**src/rtl/mem_map_pkg.sv**
```systemverilog
// mem_map_pkg: shared FSM states, MMIO offsets and default memory map for mem_bus_ctrl
package mem_map_pkg;
  typedef enum logic [1:0] {IDLE, RAM_WAIT, RESP} state_t;
  localparam logic [3:0] LED_OFF = 4'h0;
  localparam logic [3:0] TIMER_OFF = 4'h4;
  localparam logic [31:0] DEF_RAM_BASE = 32'h0001_0000;
  localparam logic [31:0] DEF_MMIO_BASE = 32'h0002_0000;
  localparam logic [31:0] DEF_ERR_DATA = 32'hDEAD_BEEF;
endpackage

```
**src/rtl/mem_addr_decode.sv**
```systemverilog
// mem_addr_decode: combinational region decode of a core byte address into ROM/RAM/MMIO hits
module mem_addr_decode #(
  parameter int unsigned ROM_WORDS = 256,
  parameter int unsigned RAM_WORDS = 256,
  parameter logic [31:0] RAM_BASE = 32'h0001_0000,
  parameter logic [31:0] MMIO_BASE = 32'h0002_0000
) (
  input  logic [31:0] addr,
  output logic        rom_hit,
  output logic        ram_hit,
  output logic        mmio_hit,
  output logic        unmapped,
  output logic [21:0] ram_addr
);
  localparam logic [31:0] ROM_BYTES = ROM_WORDS * 4;
  localparam logic [31:0] RAM_BYTES = RAM_WORDS * 4;
  logic [31:0] ram_off;
  // addresses below RAM_BASE wrap to huge offsets, so a single compare bounds both ends
  assign ram_off = addr - RAM_BASE;
  assign rom_hit = addr < ROM_BYTES;
  assign ram_hit = ram_off < RAM_BYTES;
  assign mmio_hit = addr[31:4] == MMIO_BASE[31:4];
  assign unmapped = !(rom_hit || ram_hit || mmio_hit);
  assign ram_addr = ram_off[23:2];
endmodule

```
**src/rtl/mem_bus_ctrl.sv**
```systemverilog
// mem_bus_ctrl: core memory port bridge to ROM, sync RAM and MMIO page; optional timer via MEM_BUS_CTRL_TIMER_EN
module mem_bus_ctrl
  import mem_map_pkg::*;
#(
  parameter int unsigned ROM_WORDS = 256,
  parameter int unsigned RAM_WORDS = 256,
  parameter logic [31:0] RAM_BASE = DEF_RAM_BASE,
  parameter logic [31:0] MMIO_BASE = DEF_MMIO_BASE,
  parameter logic [31:0] ERR_DATA = DEF_ERR_DATA
) (
  input  logic        clk,
  input  logic        resetn,
  input  logic        mem_valid,
  input  logic [31:0] mem_addr,
  input  logic [31:0] mem_wdata,
  input  logic [3:0]  mem_wstrb,
  output logic        mem_ready,
  output logic [31:0] mem_rdata,
  output logic [31:0] rom_addr,
  input  logic [31:0] rom_data,
  output logic [3:0]  ram_wen,
  output logic [21:0] ram_addr,
  output logic [31:0] ram_wdata,
  input  logic [31:0] ram_rdata,
  output logic [7:0]  leds,
  output logic        bus_err
);
  state_t state;
  logic rom_hit, ram_hit, mmio_hit, unmapped, wr, accept;
  logic [3:0] moff;
  logic [31:0] timer_rd, mmio_rd, resp_data;

  mem_addr_decode #(
    .ROM_WORDS(ROM_WORDS),
    .RAM_WORDS(RAM_WORDS),
    .RAM_BASE(RAM_BASE),
    .MMIO_BASE(MMIO_BASE)
  ) u_dec (
    .addr(mem_addr),
    .rom_hit(rom_hit),
    .ram_hit(ram_hit),
    .mmio_hit(mmio_hit),
    .unmapped(unmapped),
    .ram_addr(ram_addr)
  );

  assign wr = mem_wstrb != 4'h0;
  assign accept = state == IDLE && mem_valid;
  assign moff = {mem_addr[3:2], 2'b00};
  assign rom_addr = mem_addr;
  assign ram_wdata = mem_wdata;
  // write enables only in the accepting cycle, so each transaction writes at most once
  assign ram_wen = (accept && ram_hit && resetn) ? mem_wstrb : 4'h0;

`ifdef MEM_BUS_CTRL_TIMER_EN
  logic [31:0] timer;
  logic timer_clr;
  assign timer_clr = accept && mmio_hit && wr && moff == TIMER_OFF;
  // free-running cycle counter; reads see the value held before the accepting edge
  always_ff @(posedge clk)
    timer <= (!resetn || timer_clr) ? 32'h0 : timer + 32'h1;
  assign timer_rd = timer;
`else
  assign timer_rd = 32'h0;
`endif

  assign mmio_rd = moff == LED_OFF ? {24'h0, leds} : moff == TIMER_OFF ? timer_rd : 32'h0;
  assign resp_data = wr ? 32'h0 : rom_hit ? rom_data : mmio_hit ? mmio_rd : unmapped ? ERR_DATA : 32'h0;

  // transaction FSM: accept in IDLE, wait one cycle for RAM reads, pulse ready in RESP
  always_ff @(posedge clk) begin
    if (!resetn) begin
      state <= IDLE;
      mem_ready <= 1'b0;
      mem_rdata <= 32'h0;
      leds <= 8'h0;
      bus_err <= 1'b0;
    end else begin
      case (state)
        IDLE: if (mem_valid) begin
          if (ram_hit && !wr) state <= RAM_WAIT;
          else begin
            state <= RESP;
            mem_ready <= 1'b1;
            mem_rdata <= resp_data;
          end
          if (mmio_hit && moff == LED_OFF && mem_wstrb[0]) leds <= mem_wdata[7:0];
          if (unmapped || (rom_hit && wr)) bus_err <= 1'b1;
        end
        RAM_WAIT: begin
          state <= RESP;
          mem_ready <= 1'b1;
          mem_rdata <= ram_rdata;
        end
        default: begin
          state <= IDLE;
          mem_ready <= 1'b0;
        end
      endcase
    end
  end
endmodule
```
**config.mk**
```make
export PLATFORM = ihp-sg13g2
export DESIGN_NAME = mem_bus_ctrl
export DESIGN_NICKNAME = d
export VERILOG_FILES = /design/src/rtl/mem_map_pkg.sv /design/src/rtl/mem_addr_decode.sv /design/src/rtl/mem_bus_ctrl.sv
export SDC_FILE = /design/constraint.sdc
export NUM_CORES = 1
export LEC_CHECK = 0
export BUFFER_PORTS_ARGS = -buffer_cell sg13g2_buf_2
export CORE_ASPECT_RATIO = 0.5
export CORE_UTILIZATION = 46
export DETAILED_ROUTE_END_ITERATION = 16
export PLACE_DENSITY = 0.88
export RECOVER_POWER = 50
export SETUP_SLACK_MARGIN = 0.5
export SLEW_MARGIN = 0
export SYNTH_ARGS = -nofsm -noshare
export SYNTH_HDL_FRONTEND = slang
export SYNTH_HIERARCHICAL = 1
export SYNTH_SLANG_ARGS = --single-unit
```
**constraint.sdc**
```tcl
create_clock -name clk -period 5 [get_ports clk]
set_clock_uncertainty 0.2 [all_clocks]
set_input_delay 0.25 -clock clk [delete_from_list [all_inputs] [get_ports clk]]
set_output_delay 0.25 -clock clk [all_outputs]
set_load 0.05 [all_outputs]
```
==> run_results.csv, run 1 <==
group,metric,value,unit
worst_setup_path,cp.required,4.85,ns
cells_and_area,fin_nets,710,
route,post_drt_via_cell_ratio,5.28,
clocking,cts_buffer_depth,2,
clocking,cts_setup_buffers,0,
synth,synth_cell_types,32,
die,rows,20,
timing,finalHoldViolCount,0,
timing,drv_fanout,0,
place,portBuffers,214,
synth,ys_ff_latch,44,
cells_and_area,fillers,666,
route,wl_per_cell,26.5,um
clocking,postCtsResizedCells,0,
run_status,status,"finished, final reports clean",
route,postRouteAntennaNets,0,
synth,avgSynthCellArea,14.6,um^2
die,die_x,190,um
timing,rsz0062_at_grt,"no",
cells_and_area,drive_above_1_share,29.1,%
cells_and_area,final_util,62.0,%
timing,finalSetupViolations,0,
clocking,numClockSinks,44,
place,gp_congestion,0.638,
timing,finalCritPeriodShare,46.1,%
die,dieHeight,113,um
die,nWellTaps,0,
power,powerDensity,124,mW/mm^2
power,p_leak,316,nW
worst_setup_path,end_kind,"register",
power,power,0.000901,W
worst_setup_path,crit_arrival,2.15,ns
power,internal-power,0.000682,W
timing,setup-tns-final,0,ns
synth,syn_inst,379,
power,seq_power_share,55.9,%
global_route,overflow,0,
timing,fmax,434,MHz
power,p_switching,0.000219,W
clocking,cts_made_buffers,9,
timing,relSlewSlack,85.9,%
global_route,grt_pass1_wl,22200,um
die,fp.dieArea,0.0214,mm^2
route,first_pass_iters,4,
route,drc,0,
cells_and_area,mostFrequentLayoutCells,"152 x buf_2, 92 x buf_1, 44 x dfrbpq_1, 44 x tiehi, 42 x o21ai_1",
global_route,track_usage,9.33,%
cells_and_area,final_common_cell,"buf_2",
route,dr_wl_metal4,462,um
route,drt-total-wl,15300,um
synth,ys.flop_type,"dfrbpq_1",
power,p_clk_share,25.3,%
worst_hold_path,hold_path_class,"reg -> reg",
power,pwr-share-comb,18.8,%
worst_setup_path,path_max_fanout,8,
die,ios,267,
worst_setup_path,critical_path_class,"in -> reg",
timing,worst_pin_slew,0.354,ns
power,switching_share,24.3,%
clocking,clkTransAtPathRegs,0.03,ns
cells_and_area,areaGrowthSynthToFinish,31.0,%
synth,ys_seq_area_share,39.0,%
timing,slew_viol_final,0,
route,drt_iter0_drc,233,
worst_setup_path,startpoint_type,"primary input",
clocking,root_buffer,"buf_8",
global_route,grt_max_degree,9,
power,ir_drop,1.37,mV
route,wl_metal2,8350,um
route,metal3_length,6490,um
global_route,grt_pass1_vias,3147,
clocking,clock_latency,0.17,ns
synth,synth_area,0.00553,mm^2
synth,ys.warnings.count,4,
route,vias,3048,
clocking,tritoncts,"built",
cells_and_area,num_antenna_cells,0,
timing,min_period,2.30,ns
clocking,cts.hold.buffers_added,0,
job,max-cap-violations,0,
die,initial_core_util,47.3,%
die,core-area,0.0117,mm^2
global_route,antenna_found_initial,0,
clocking,htreeDepth,3,
place,dpl.hpwl,13100,um
-- Yosys cell counts (2+ instances only) --
cell      number  area, um^2
buf_2          7        63.5
a22oi_1       24         260
mux2_1        32         581
nor3_2         2        32.7
nand3_1        2        18.1
a21oi_1       35         318
xor2_1         3        43.5
buf_4          4        58.1
nor4_2         2        43.5
nand2_1       11        79.8
or2_1          2        18.1
inv_1         14        76.2
o21ai_1       42         381
dfrbpq_1      44        2160
and2_1        23         209
nor3_1        13         118
nor2_1         3        21.8
nor2b_1        2        18.1
or4_1          3        43.5
nand2b_1       3        27.2
nor4_1         7        76.2
buf_1         85         617
buf_8          6         142
xnor2_1        2        29.0
-- worst max-delay path, stage by stage --
cell	delay [ns]
buf_2	0.07
nor4_1	0.21
nand3_1	0.22
nor4_1	0.28
nor2b_1	0.16
a221oi_1	0.16
buf_1	0.17
buf_1	0.16
buf_1	0.16
buf_1	0.16
o21ai_1	0.11
a21oi_1	0.05
-- logic make-up after synthesis --
| kind of cell | Yosys count | share of synthesized area, % |
|---|---|---|
| buffers and inverters | 116 | 17.3 |
| AND/OR/NAND/NOR | 78 | 13.9 |
| XOR/XNOR | 5 | 1.31 |
| AO/OA/AOI/OAI | 103 | 17.8 |
| flip-flops | 44 | 39.0 |
| other | 1 | 0.131 |
| multiplexers | 32 | 10.5 |
-- flip-flops by register name, summed over array words and instances, names as in the netlist --
register / flops
state: 2
mem_rdata: 32
mem_ready: 1
leds: 8
bus_err: 1
-- per-stage QoR --
step | setup WS [ns] | cells | instance area, um^2 | hold slack (ns)
2_1_floorplan | 3.20 | 422 | 5840 | 0.0609
3_3_place_gp | 2.68 | 564 | 7120 | 0.0783
3_5_place_dp | 2.58 | 564 | 7120 | 0.0775
4_1_cts | 2.77 | 577 | 7360 | 0.0754
5_1_grt | 2.59 | 577 | 7240 | 0.0776
6_report | 2.70 | 577 | 7240 | 0.0839
-- layout make-up --
class / count / area, um^2 / area share, %
clock buffer: 9 / 212 / 2.93
clock inverter: 4 / 21.8 / 0.301
inverter: 14 / 76.2 / 1.05
multi-input combinational: 218 / 2410 / 33.3
sequential: 44 / 2160 / 29.8
tie: 44 / 319 / 4.41
timing repair buffer: 244 / 2050 / 28.3
-- worst paths after layout --
path | startpoint | slack (ns) | cells past startpoint | endpoint
worst min-delay path | bus_err | 0.08 | 2 | bus_err
worst min register to register | bus_err | 0.08 | 2 | bus_err
worst max-delay path | mem_addr[11] | 2.70 | 12 | mem_rdata[16]
worst max register to register | state[0] | 3.16 | 8 | mem_rdata[16]
-- power groups by stage --
stage	Sequential, W	Clock (W)	Combinational [W]
after floorplan	0.000534	0	0.000107
after global placement	0.000507	0	0.000172
after detailed placement	0.000508	0	0.000175
after CTS	0.000504	0.000232	0.000175
after global routing	0.000505	0.000246	0.000180
final	0.000504	0.000228	0.000169
-- metal layers --
metal | global-route usage (%) | part of all wire (%) | up-vias
Metal1 | - | - | 1629
Metal2 | 24.0 | 55 | 1319
Metal3 | 14.3 | 42 | 100
Metal4 | 0.327 | 3.0 | 0
Metal5 | 0 | 0 | -
Power figures use the tool's default switching activity.
==> inputs of run 2 (changes only) <==
--- a/config.mk
+++ b/config.mk
@@ -7,9 +7,9 @@
 export LEC_CHECK = 0
 export BUFFER_PORTS_ARGS = -buffer_cell sg13g2_buf_2
 export CORE_ASPECT_RATIO = 0.5
-export CORE_UTILIZATION = 46
+export CORE_UTILIZATION = 39
 export DETAILED_ROUTE_END_ITERATION = 16
-export PLACE_DENSITY = 0.88
+export PLACE_DENSITY = 0.79
 export RECOVER_POWER = 50
 export SETUP_SLACK_MARGIN = 0.5
 export SLEW_MARGIN = 0
==> constraint.sdc (replaced) <==
create_clock -name clk -period 2 [get_ports clk]
set_clock_uncertainty 0.2 [all_clocks]
set_input_delay 0.1 -clock clk [delete_from_list [all_inputs] [get_ports clk]]
set_output_delay 0.1 -clock clk [all_outputs]
set_load 0.05 [all_outputs]
==> run_results.csv, run 2 (synthesized netlist as in run 1, its figures left out) <==
group,metric,value,unit
run_status,status,"finished, final reports clean",
cells_and_area,largestRegisters,"mem_rdata (32), leds (8), state (2)",
timing,worst_pin_slew,0.363,ns
route,post_drt_via_cell_ratio,5.40,
timing,drv_fanout,0,
clocking,numClockSinks,44,
clocking,cts_buffer_depth,2,
cells_and_area,fillers,678,
route,drc,0,
timing,fin_hold_ws,0.0000390,ns
route,drt_iter0_drc,189,
place,gp_congestion,0.623,
timing,finalSetupViolations,0,
clocking,clkTransAtPathRegs,0.03,ns
timing,finalHoldViolCount,0,
cells_and_area,final_util,65.6,%
worst_setup_path,path_cells,"buf_2 > nor4_2 > nand3_1 > buf_1 > nor4_2 > nor2b_2 > a221oi_1 > buf_4 > buf_2 > buf_2 > o21ai_1 > a21oi_1",
worst_setup_path,end_kind,"register",
worst_setup_path,crit_slowest_cell,"nor4_2",
die,die_x,203,um
die,rows,21,
cells_and_area,largest_reg_flops,32,
cells_and_area,final_common_cell,"buf_2",
cells_and_area,areaGrowthSynthToFinish,58.1,%
die,nWellTaps,0,
power,powerDensity,272,mW/mm^2
global_route,antenna_found_initial,0,
timing,rsz0062_at_grt,"yes",
worst_setup_path,critPathMaxStageDelay,0.19,ns
timing,slew_viol_final,0,
die,core-area,0.0133,mm^2
route,postRouteAntennaNets,0,
power,power,0.00238,W
die,dieHeight,119,um
worst_setup_path,critical_path_class,"in -> reg",
route,wl_per_cell,28.1,um
timing,setup-tns-final,0,ns
timing,finalCritPeriodShare,79.7,%
global_route,grt_pass1_vias,3478,
place,portBuffers,214,
die,initial_core_util,41.5,%
power,p_leak,362,nW
die,ios,267,
worst_setup_path,cp_common_cell,"buf_2",
timing,relSlewSlack,85.5,%
route,vias,3512,
worst_hold_path,hold_path_class,"in -> out",
worst_setup_path,cp.required,1.85,ns
place,dpl.hpwl,13800,um
cells_and_area,fin_nets,783,
global_route,track_usage,9.59,%
cells_and_area,drive_above_1_share,31.2,%
global_route,grt_pass1_wl,25700,um
global_route,grt_max_degree,9,
job,max-cap-violations,0,
route,first_pass_iters,4,
route,drt-total-wl,18300,um
worst_setup_path,path_max_fanout,5,
clocking,htreeDepth,3,
clocking,clock_latency,0.18,ns
cells_and_area,regMostFlops,"mem_rdata",
worst_setup_path,startpoint_type,"primary input",
die,fp.dieArea,0.0242,mm^2
global_route,overflow,0,
clocking,root_buffer,"buf_8",
clocking,tritoncts,"built",
cells_and_area,mostFrequentLayoutCells,"157 x buf_2, 94 x buf_1, 50 x dlygate4sd3_1, 44 x dfrbpq_1, 44 x tiehi",
clocking,cts_made_buffers,9,
power,ir_drop,2.24,mV
worst_setup_path,crit_arrival,1.45,ns
timing,fmax,627,MHz
cells_and_area,num_antenna_cells,0,
timing,min_period,1.59,ns
## run 2: cell types whose count changed in the layout (fill, tap and decap cells not counted), sizes merged
| cell | previous run | this run |
|---|---|---|
| dlygate4sd3 | 0 | 50 |
| buf | 253 | 276 |
## run 2: worst max-delay path: cells and delay by family
kind                   cells  cell delay (ns)
and+or+nand+nor            4             0.63
buffers and inverters      5             0.50
AOI/OAI and AO/OA          3             0.23
## run 2: per-layer routing
layer	track usage [%]	wire, um	vias to the layer above
Metal4	0.114	623	0
Metal3	13.5	7210	135
Metal1	-	-	1776
Metal2	26.5	10500	1601
Metal5	0	0	-
## run 2: timing repair
action                                  4_1_cts  5_1_grt
setup buffers                                 7       12
hold buffers                                 50        0
resized for setup                            13       29
pin swaps                                     8       15
endpoints found under the setup margin       44       45
endpoints found under the hold margin        43        0
## run 2: final timing paths
kind,from,cells past startpoint,slack [ns],end
max,mem_addr[28],12,0.41,mem_rdata[7]
min,mem_wdata[13],0,0.00004,ram_wdata[13]
max reg2reg,state[0],5,0.53,mem_rdata[23]
min reg2reg,bus_err,2,0.09,bus_err
## run 2: power breakdown
group          total (W)  internal, W  switching [W]
clock           0.000571     0.000336       0.000234
sequential       0.00126      0.00124      0.0000156
combinational   0.000550     0.000224       0.000326
## run 2: final cells by class
| class | instances | area (um^2) | share of cell area, % |
|---|---|---|---|
| clock buffers | 9 | 212 | 2.43 |
| clock inverters | 4 | 21.8 | 0.249 |
| inverters | 14 | 78.0 | 0.892 |
| multi-input cells | 218 | 2510 | 28.8 |
| flip-flops and latches | 44 | 2160 | 24.6 |
| tie cells | 44 | 319 | 3.65 |
| repair buffers | 317 | 3440 | 39.4 |
## run 2: per-stage QoR
step / area [um^2] / worst slack [ns] / cells
floorplan: 5910 / 0.490 / 422
global placement: 7240 / 0.159 / 568
detailed placement: 7240 / 0.0941 / 568
CTS: 8480 / 0.473 / 638
global route: 8750 / 0.311 / 650
finish: 8750 / 0.406 / 650
